<file path="config.mk">
export PLATFORM = asap7
export DESIGN_NAME = fetch_unit
export DESIGN_NICKNAME = d
export VERILOG_FILES = /design/src/rtl/fetch_unit.sv
export SDC_FILE = /design/constraint.sdc
export NUM_CORES = 1
export LEC_CHECK = 0
export BUFFER_PORTS_ARGS = -buffer_cell BUFx2_ASAP7_75t_R
export CORE_MARGIN = 1
export CORE_UTILIZATION = 50
export CORNER = BC
export DETAILED_ROUTE_END_ITERATION = 7
export PLACE_DENSITY_LB_ADDON = 0.08
export SLEW_MARGIN = 20
export SYNTH_ARGS = -nofsm -noshare
export SYNTH_HDL_FRONTEND = slang
export SYNTH_SLANG_ARGS = --single-unit
export TNS_END_PERCENT = 5
</file>
<file path="constraint.sdc">
# times in ps, capacitances in fF
create_clock -name clk -period 360 [get_ports clk]
set_input_delay 18 -clock clk [delete_from_list [all_inputs] [get_ports clk]]
set_output_delay 18 -clock clk [all_outputs]
set_load 1 [all_outputs]
</file>
<file path="src/rtl/fetch_unit.sv">
// PC and fetch stage in front of the combinational instruction ROM; latches the word into IR with a valid flag.
// Latency: one cycle from address to IR. Stall holds PC and IR; a branch or halt squashes the word fetched that cycle.
module fetch_unit #(
    parameter int rom_size    = 256,
    parameter int instr_width = 9,
    parameter int addr_width  = $clog2(rom_size) + 1,
    parameter int off_width   = 6
) (
    input  logic                   clk,
    input  logic                   rst_n,
    input  logic                   start,
    input  logic [addr_width-1:0]  start_addr,
    input  logic                   stall,
    input  logic                   branch_en,
    input  logic                   branch_abs,
    input  logic [addr_width-1:0]  branch_target,
    input  logic [off_width-1:0]   branch_offset,
    input  logic                   halt_req,
    output logic [addr_width-1:0]  instr_addr,
    input  logic [instr_width-1:0] instr_in,
    output logic [instr_width-1:0] ir_out,
    output logic [addr_width-1:0]  ir_pc,
    output logic                   ir_valid,
    output logic                   running,
    output logic                   done,
    output logic                   fault
);

    typedef enum logic [1:0] {IDLE, RUN, HALTED} state_t;

    localparam logic [addr_width-1:0] last_addr = addr_width'(rom_size - 1);

    state_t                 state, state_nx;
    logic [addr_width-1:0]  pc, pc_nx, ir_pc_nx;
    logic [instr_width-1:0] ir_nx;
    logic                   ir_valid_nx, done_nx, fault_nx;
    logic [addr_width-1:0]  rel_target, target;
    logic                   target_ok;

    // Relative targets wrap modulo 2^addr_width; the spare top bit makes wraps land out of range.
    assign rel_target = ir_pc + {{(addr_width-off_width){branch_offset[off_width-1]}}, branch_offset};
    assign target     = branch_abs ? branch_target : rel_target;
    assign target_ok  = (target <= last_addr);

    assign instr_addr = pc;
    assign running    = (state == RUN);

    always_ff @(posedge clk or negedge rst_n) begin
        if (!rst_n) state <= IDLE;
        else        state <= state_nx;
    end

    always_comb begin
        state_nx    = state;
        pc_nx       = pc;
        ir_nx       = ir_out;
        ir_pc_nx    = ir_pc;
        ir_valid_nx = 1'b0;
        done_nx     = done;
        fault_nx    = fault;
        case (state)
            RUN: begin
                if (halt_req) begin
                    done_nx  = 1'b1;
                    state_nx = HALTED;
                end else if (branch_en) begin
                    if (target_ok) begin
                        pc_nx = target;
                    end else begin
                        fault_nx = 1'b1;
                        done_nx  = 1'b1;
                        state_nx = HALTED;
                    end
                end else if (stall) begin
                    ir_valid_nx = ir_valid;
                end else begin
                    ir_nx       = instr_in;
                    ir_pc_nx    = pc;
                    ir_valid_nx = 1'b1;
                    if (pc == last_addr) begin
                        done_nx  = 1'b1;
                        state_nx = HALTED;
                    end else begin
                        pc_nx = pc + addr_width'(1);
                    end
                end
            end
            default: begin
                if (start) begin
                    pc_nx    = start_addr;
                    done_nx  = 1'b0;
                    fault_nx = 1'b0;
                    state_nx = RUN;
                end
            end
        endcase
    end

    always_ff @(posedge clk or negedge rst_n) begin
        if (!rst_n) begin
            pc       <= '0;
            ir_out   <= '0;
            ir_pc    <= '0;
            ir_valid <= 1'b0;
            done     <= 1'b0;
            fault    <= 1'b0;
        end else begin
            pc       <= pc_nx;
            ir_out   <= ir_nx;
            ir_pc    <= ir_pc_nx;
            ir_valid <= ir_valid_nx;
            done     <= done_nx;
            fault    <= fault_nx;
        end
    end

endmodule

</file>
==> run_results.csv, run 1 <==
group,metric,value,unit
run_status,status,"finished, final reports clean",
sta,finalClockSkew,3.166,ps
floorplanning,core-area,66.05,um^2
floorplanning,rows,30,
drt,drt-vias-per-instance,6.529,
synth,synth_cell_types,36,
drt,wl_per_cell,1.855,um
sta,setup_viol,0,
cts,post-cts-setup-buffers,0,
critical_path,critPathRequiredTime,394,ps
finish,fillerInstances,417,
sta,worst_slew_pin_slew,114.9,ps
critical_path,critPathKind,"reg2reg",
synth,synth.most_common_cell,"INVx1",
cts,cts_tree,"built",
global_route,grt-ovfl-total,0,
synth,synthTopCellsByArea,"DFFASRHQNx1 (35%), OA21x2 (6.6%), XNOR2x2 (6.2%)",
synth,synth_area_per_cell,0.1311,um^2
drt,drt_wl_total,768,um
worst_hold_path,worstHoldStart,"instr_in[7]",
synth,yosys_most_used_dff,"DFFASRHQNx1",
synth,synth_top_area_cell,"DFFASRHQNx1",
cts,numCtsBuffers,5,
synth,yosysWarnings,1,
placement,dp.final_hpwl,586.5,um
sta,max_freq,3292,MHz
cts,post_cts_resized,0,
placement,port_buffers,70,
drt,drtIter0Drc,81,
drt,drc,0,
sta,rsz0062_at_grt,"false",
finish,syn2layout_area_growth,22.77,%
floorplanning,die-area,104.5,um^2
sta,drv_slew,0,
sta,final-hold-violation-count,0,
drt,postRouteAntennaNets,0,
global_route,grt_pass1_vias,2556,
drt,vias,2703,
cts,cts_sinks,31,
critical_path,critPathLaunch,"ir_pc[0]",
synth,async_reset_ff_share,100.0,%
cts,clock_path_buffers,2,
sta,holdWs,1.889,ps
finish,nNetsFinal,395,
cts,clk_latency,38,ps
floorplanning,die_h,10.22,um
synth,synth_commonest_cells,"INVx1 (43), DFFASRHQNx1 (31), AND2x2 (22), OA21x2 (22), AO21x1 (20)",
finish,layout-drive-gt1-share,46.61,%
synth,synth-seq-cells,31,
power,ir_worst_vdd,4414,uV
finish,diodes,0,
cts,cts_root_buf,"BUFx2",
floorplanning,start_util,51.19,%
global_route,grt_first_pass_wirelength,1.210,mm
synth,synth_cells,258,
critical_path,rr_startpoint,"ir_pc[0]",
placement,gp_congestion,0.5477,
power,pwr_density_cell,22480,nW/um^2
global_route,grt_max_degree,32,
sta,finalCriticalPeriod,303.8,ps
worst_hold_path,worstHoldPathType,"in2reg",
sta,slew_headroom,64.10,%
synth,synth_top_area_share,34.76,%
power,p_leak,21.89,nW
cts,ctsHoldBuffers,2,
floorplanning,io_pins,71,
cts,htreeDepth,2,
floorplanning,die_w,10.22,um
sta,period_share,84.38,%
cts,path_clk_slew,22,ps
synth,synth_area,33.81,um^2
critical_path,cp-end-kind,"flip-flop",
global_route,grt_usage,9.509,%
sta,setup_tns,0,ps
flow_run,maxCapViolCount,0,
drt,dr.pass1.iters,3,
critical_path,cp.arrival,338,ps
power,power,933.3,uW
synth,synth_seq_area_share,34.76,%
critical_path,startpoint_type,"flip-flop",
critical_path,crit_fanout,18,
==> placed cells by master (no fill, tap or decap), types with 13 or more instances in the layout <==
cell type | Yosys | layout
INVx1 | 43 | 43
XNOR2x2 | 13 | 13
AO21x1 | 20 | 20
NAND2x1 | 18 | 18
OA21x2 | 22 | 22
DFFASRHQNx1 | 31 | 31
TIEHIx1 | 1 | 31
BUFx2 | 7 | 77
OR3x1 | 13 | 13
AND2x2 | 22 | 22
==> where the power goes <==
| group | switching [mW] | internal (mW) |
|---|---|---|
| logic | 0.236 | 0.311 |
| registers | 0.0695 | 0.222 |
| clock network | 0.0451 | 0.0498 |
==> critical path, cell delays in order, from the launching register on <==
cell and delay [ps]:
DFFASRHQNx1 50, INVx1 13, AND2x2 19, FAx1 21, INVx1 13, OA221x2 31
OA31x2 21, OA21x2 18, OR3x1 61, AO221x1 36, OA21x2 17
==> final timing paths <==
check	endpoint	slack [ps]	cells after the start
max	instr_addr[7]	56	10
min	ir_out[7]	2	3
max reg2reg	instr_addr[7]	56	10
min reg2reg	state[0]	39	1
max in group asynchronous	ir_pc[6]	332	2
min in group asynchronous	ir_out[7]	5	2
==> registers in the layout (all words and copies together), names as in the netlist <==
name / count
ir_pc: 9
state: 1
fault: 1
done: 1
instr_addr: 9
ir_valid: 1
ir_out: 9
==> per-layer routing <==
metal	up-vias	wire, um	global-route usage (%)
M2	1426	294	22.21
M4	57	78	3.085
M5	0	44	3.461
M1	1029	-	-
M3	191	350	17.96
M6	0	0	0
M7	-	0	0
==> cell type report <==
class                   instances  area [um^2]  share of cell area, %
repair buffers                 72        5.249                  12.64
flip-flops and latches         31        11.75                  28.31
well taps                      60        1.750                  4.215
clock buffers                   7       0.7727                  1.862
multi-input cells             169        18.69                  45.03
tie cells                      31        1.356                  3.267
inverters                      44        1.939                  4.672
==> cell families after synthesis <==
family,count (synthesis),share of synthesized area (%)
adders and majority gates,1,0.6037
buffers and inverters,57,9.832
and+or+nand+nor,74,20.35
DFF,31,34.76
other,1,0.1294
AOI/OAI and AO/OA,76,25.74
xor gates and xnor gates,18,8.581
==> stage by stage <==
stage                     cell area, um^2  std cells  util (%)  setup WS [ps]
after floorplan                     35.12        288         -          94.36
after global placement              40.59        405     61.46          66.25
after detailed placement            40.59        405     61.46          60.50
after CTS                           41.51        414     62.85          56.57
after global routing                41.51        414     62.85          47.11
final                               41.51        414     62.85          56.24
No activity file was read; power rests on OpenSTA's default activity.
==> inputs of run 2 (changes only) <==
clock period = 280 ps   (was 360 ps; I/O delays follow)
==> run_results.csv, run 2 (synthesis gave the netlist of run 1 again) <==
group,metric,value,unit
placement,dpl_cell_area,41.29,um^2
flow_run,maxCapViolCount,0,
placement,port_buffers,70,
floorplanning,die_w,10.22,um
critical_path,cp-end-kind,"flip-flop",
finish,final_common_cell,"BUFx2",
drt,vias,2864,
sta,drv_slew,0,
global_route,grt-ovfl-total,0,
finish,fin_area,42.94,um^2
run_status,violations,"negative hold slack",
critical_path,startpoint_type,"flip-flop",
placement,gp_congestion,0.5473,
sta,finalCriticalPeriod,270.1,ps
sta,setup_tns,0,ps
cts,htreeDepth,2,
cts,path_clk_slew,22,ps
sta,max_freq,3703,MHz
power,ir_worst_vdd,5701,uV
critical_path,r2r_cells,11,
global_route,grt_usage,9.607,%
global_route,grt_pass1_vias,2787,
critical_path,critPathRequiredTime,305,ps
floorplanning,die_h,10.22,um
floorplanning,die-area,104.5,um^2
finish,diodes,0,
critical_path,cp.arrival,295,ps
global_route,grt_first_pass_wirelength,1.238,mm
global_route,grt_max_degree,32,
critical_path,critPathKind,"reg2reg",
cts,ctsHoldBuffers,11,
cts,cts_tree,"built",
worst_hold_path,worstHoldPathType,"in2async",
sta,period_share,96.46,%
drt,drt-vias-per-instance,6.630,
floorplanning,core-area,66.05,um^2
cts,post_cts_resized,0,
drt,wl_per_cell,1.829,um
drt,postRouteAntennaNets,0,
floorplanning,start_util,51.19,%
placement,dp.final_hpwl,605.6,um
sta,slew_headroom,65.50,%
cts,clk_latency,37,ps
sta,worst_slew_pin_slew,110.4,ps
sta,holdWs,-0.05520,ps
critical_path,crit_fanout,12,
drt,drtIter0Drc,51,
drt,drc,0,
cts,cts_root_buf,"BUFx2",
power,pwr_density_cell,28540,nW/um^2
floorplanning,io_pins,71,
finish,layout-drive-gt1-share,49.19,%
cts,post-cts-setup-buffers,0,
finish,fillerInstances,397,
sta,rsz0062_at_grt,"false",
power,p_leak,22.98,nW
cts,numCtsBuffers,5,
run_status,status,"complete, but fails checks",
drt,drt_wl_total,790,um
cts,cts_sinks,31,
finish,nNetsFinal,413,
sta,final-hold-violation-count,1,
finish,final_cell_mix,"BUFx2 (87), INVx1 (43), DFFASRHQNx1 (31), TIEHIx1 (31)",
sta,setup_viol,0,
cts,clock_path_buffers,2,
floorplanning,rows,30,
drt,dr.pass1.iters,3,
finish,syn2layout_area_growth,26.99,%
sta,finalClockSkew,3.403,ps
## run 2: changes by cell type in the layout (fill, tap and decap cells not counted)
cell,before,now
BUFx2,77,87
BUFx3,0,8
## run 2: power by group
part | internal (mW) | leakage (nW) | total, mW | switching, mW
Clock | 0.0640 | 0.598 | 0.121 | 0.0574
Sequential | 0.285 | 3.63 | 0.365 | 0.0795
Combinational | 0.419 | 18.8 | 0.739 | 0.320
## run 2: layout make-up
type / instances / area [um^2] / share of cell area (%)
multi-input cells: 169 / 18.69 / 43.53
inverters: 44 / 1.939 / 4.516
repair buffers: 90 / 6.678 / 15.55
well taps: 60 / 1.750 / 4.075
tie cells: 31 / 1.356 / 3.158
clock buffers: 7 / 0.7727 / 1.800
flip-flops and latches: 31 / 11.75 / 27.37
## run 2: final timing paths
check,startpoint,to,slack [ps]
setup / recovery,ir_pc[0],instr_addr[2],10
hold / removal,rst_n,ir_out[7],-0.06
setup reg to reg,ir_pc[0],instr_addr[2],10
hold reg to reg,state[0],state[0],40
max in group asynchronous,rst_n,ir_pc[7],252
min in group clk,start_addr[1],instr_addr[1],3
## run 2: worst max-delay path, cell delays in order (launching register included)
cell         delay (ps)
DFFASRHQNx1          49
INVx1                12
AND2x2               19
FAx1                 20
INVx1                13
OA221x2              31
OA31x2               21
OA21x2               17
OR3x1                21
BUFx3                24
NAND2x1              11
OA21x2               17
## run 2: per-stage QoR
step	hold WS [ps]	total power, mW	instances	worst slack (ps)	utilization (%)
finish	-0.05520	1.225	432	9.916	65.01
floorplan	-2.904	0.9562	288	14.36	-
detailed placement	34.60	1.106	413	13.84	62.52
CTS	0.3193	1.229	431	9.446	64.90
global placement	33.91	1.100	413	16.87	62.52
global route	1.149	1.269	432	0.6201	65.01
## run 2: routing by layer
layer	wire length (um)	share of wire [%]	track usage [%]	vias to the layer above
M7	0	0	0	-
M6	0	0	0	0
M5	53	6.7	4.003	0
M4	87	11	3.566	55
M3	368	47	18.88	196
M2	280	35	20.67	1547
M1	-	-	-	1066
==> inputs of run 3 (changes only) <==
ABC_AREA = 1   (was not set)
MAX_ROUTING_LAYER = M5   (was not set)
==> run_results.csv, run 3 <==
group,metric,value,unit
cts,numCtsBuffers,5,
cts,ctsHoldBuffers,11,
synth,synth_commonest_cells,"INVx1 (44), DFFASRHQNx1 (31), NOR2x1 (30)",
floorplanning,rows,32,
synth,synth.most_common_cell,"INVx1",
drt,drt-vias-per-instance,6.222,
power,p_sw_share,46.69,%
cts,htreeDepth,2,
critical_path,critPathKind,"reg2reg",
sta,holdWs,-0.01603,ps
power,pwr_density_cell,28210,nW/um^2
placement,port_buffers,70,
sta,setup_tns,0,ps
critical_path,slowest_stage,"DFFASRHQNx1",
drt,vias,3049,
sta,slew_headroom,66.44,%
cts,clock_path_buffers,2,
synth,synth_top_area_share,29.97,%
critical_path,r2r-end,"instr_addr[4]",
synth,synth_top_area_cell,"DFFASRHQNx1",
drt,dr.pass1.iters,4,
global_route,grt-ovfl-total,0,
floorplanning,core-area,76.05,um^2
critical_path,rr_startpoint,"ir_pc[1]",
drt,drtIter0Drc,36,
sta,rsz0062_at_grt,"false",
finish,syn2layout_area_growth,24.65,%
cts,post_cts_resized,0,
synth,synth_cells,310,
floorplanning,io_pins,71,
floorplanning,start_util,51.55,%
finish,nNetsFinal,466,
global_route,grt_first_pass_wirelength,1.397,mm
cts,cts_root_buf,"BUFx2",
synth,async_reset_ff_share,100.0,%
drt,drt_wl_total,849,um
sta,finalCriticalPeriod,260.8,ps
power,pwr-share-comb,65.3,%
power,p_leak,25.17,nW
cts,post-cts-setup-buffers,0,
critical_path,cp.arrival,285,ps
critical_path,critPathRequiredTime,304,ps
critical_path,reg2reg_slack,19,ps
run_status,status,"complete, but fails checks",
finish,diodes,0,
floorplanning,die-area,117.8,um^2
finish,layout-drive-gt1-share,36.38,%
drt,postRouteAntennaNets,0,
synth,synth_seq_area_share,29.97,%
synth,yosys_most_used_dff,"DFFASRHQNx1",
sta,setup_viol,0,
finish,final_common_cell,"BUFx2",
synth,synth_cell_types,29,
synth,synth_area_per_cell,0.1265,um^2
finish,final_cell_mix,"BUFx2 (86), INVx1 (44), DFFASRHQNx1 (31), TIEHIx1 (31), NOR2x1 (30)",
sta,worst_slew_pin_slew,107.4,ps
cts,cts_sinks,31,
critical_path,cp-end-kind,"flip-flop",
global_route,grt_usage,11.78,%
sta,max_freq,3834,MHz
finish,fillerInstances,469,
sta,drv_slew,0,
critical_path,startpoint_type,"flip-flop",
placement,gp_congestion,0.5636,
critical_path,critPathLaunch,"ir_pc[1]",
critical_path,crit_chain,"INVx1 -> FAx1 -> INVx1 -> NAND2x1 -> AOI21x1 -> NAND2x1 -> AOI21x1 -> OAI21x1 -> AOI21x1 -> BUFx6f -> NOR3x1 -> NOR2x2",
drt,drc,0,
power,ir_worst_vdd,6029,uV
power,p_int,735.0,uW
synth,synth_area,39.21,um^2
sta,finalClockSkew,3.906,ps
sta,final-hold-violation-count,1,
power,clkPwrFrac,9.4,%
worst_hold_path,worstHoldPathType,"in2async",
synth,yosysWarnings,1,
critical_path,path_delay_family,"buffers and inverters",
cts,clk_latency,38,ps
placement,dp.final_hpwl,682.2,um
global_route,grt_pass1_vias,2913,
cts,cts_tree,"built",
power,p_switching,643.8,uW
run_status,violations,"negative hold slack",
floorplanning,die_w,10.86,um
critical_path,r2r_cells,12,
sta,period_share,93.14,%
power,sequentialPowerShare,25.3,%
synth,synth-seq-cells,31,
critical_path,crit_path_max_incr_delay,54,ps
critical_path,cp_common_cell,"AOI21x1",
critical_path,crit_buf_inv,3,
drt,wl_per_cell,1.733,um
cts,path_clk_slew,25,ps
global_route,grt_max_degree,32,
synth,synthTopCellsByArea,"DFFASRHQNx1 (30%), OAI21x1 (8.0%), NOR2x1 (6.7%)",
floorplanning,die_h,10.86,um
critical_path,crit_fanout,6,
flow_run,maxCapViolCount,0,
## run 3: changes by cell type after synthesis, sizes merged, moves of 7 or more
| cell | previous run | this run |
|---|---|---|
| NOR2 | 1 | 38 |
| OAI21 | 4 | 27 |
| AOI21 | 1 | 22 |
| AND2 | 22 | 7 |
| OR3 | 15 | 0 |
| OA21 | 22 | 8 |
| INV | 44 | 55 |
| XNOR2 | 14 | 4 |
| XOR2 | 4 | 14 |
| AND3 | 5 | 13 |
| AO21 | 20 | 27 |
| NOR3 | 3 | 10 |
| OA211 | 9 | 2 |
## run 3: cell type report
class | count | area (um^2) | share of cell area (%)
Clock buffer | 7 | 0.7727 | 1.581
Clock inverter | 1 | 0.07290 | 0.1492
Inverter | 55 | 2.581 | 5.280
Multi-Input combinational cell | 210 | 23.58 | 48.24
Sequential cell | 31 | 11.75 | 24.05
Tap cell | 64 | 1.866 | 3.819
Tie cell | 31 | 1.356 | 2.774
Timing Repair Buffer | 91 | 6.896 | 14.11
## run 3: power groups by stage
stage | clock network [mW] | logic, mW | registers, mW
final | 0.130 | 0.900 | 0.349
after CTS | 0.130 | 0.904 | 0.349
after global placement | 0 | 0.894 | 0.354
after floorplan | 0 | 0.738 | 0.340
after detailed placement | 0 | 0.897 | 0.355
after global routing | 0.135 | 0.941 | 0.354
## run 3: metrics by stage
step	setup slack [ps]	cell area [um^2]	cells	utilization, %	power [mW]
2_1_floorplan	52.05	40.52	340	-	1.078
3_3_place_gp	31.09	47.22	471	62.10	1.248
3_5_place_dp	25.72	47.22	471	62.10	1.252
4_1_cts	19.50	48.87	490	64.26	1.384
5_1_grt	10.42	48.87	490	64.26	1.430
6_report	19.20	48.87	490	64.26	1.379
## run 3: worst max path at each step
| stage | endpoint | slack (ps) | depth (start not counted) |
|---|---|---|---|
| floorplan | instr_addr[8] | 52 | 12 |
| global placement | instr_addr[4] | 31 | 12 |
| detailed placement | instr_addr[4] | 26 | 12 |
| CTS | instr_addr[4] | 20 | 12 |
| global route | instr_addr[4] | 10 | 12 |
| finish | instr_addr[4] | 19 | 12 |
## run 3: cell families after synthesis
logic type,share of synthesized area [%]
buf+inv,9.781
fa+ha+maj,0.5206
simple gates,26.07
flops,29.97
compound gates,26.14
other cells,0.1116
xor+xnor,7.401
## run 3: routing by layer
metal	part of all wire [%]	wire length [um]	track usage, %	vias to the layer above
M1	-	-	-	1188
M2	40	342	21.57	1631
M3	47	403	17.72	182
M4	7.5	64	1.839	48
M5	4.5	38	3.056	0
M6	0	0	-	0
M7	0	0	-	-
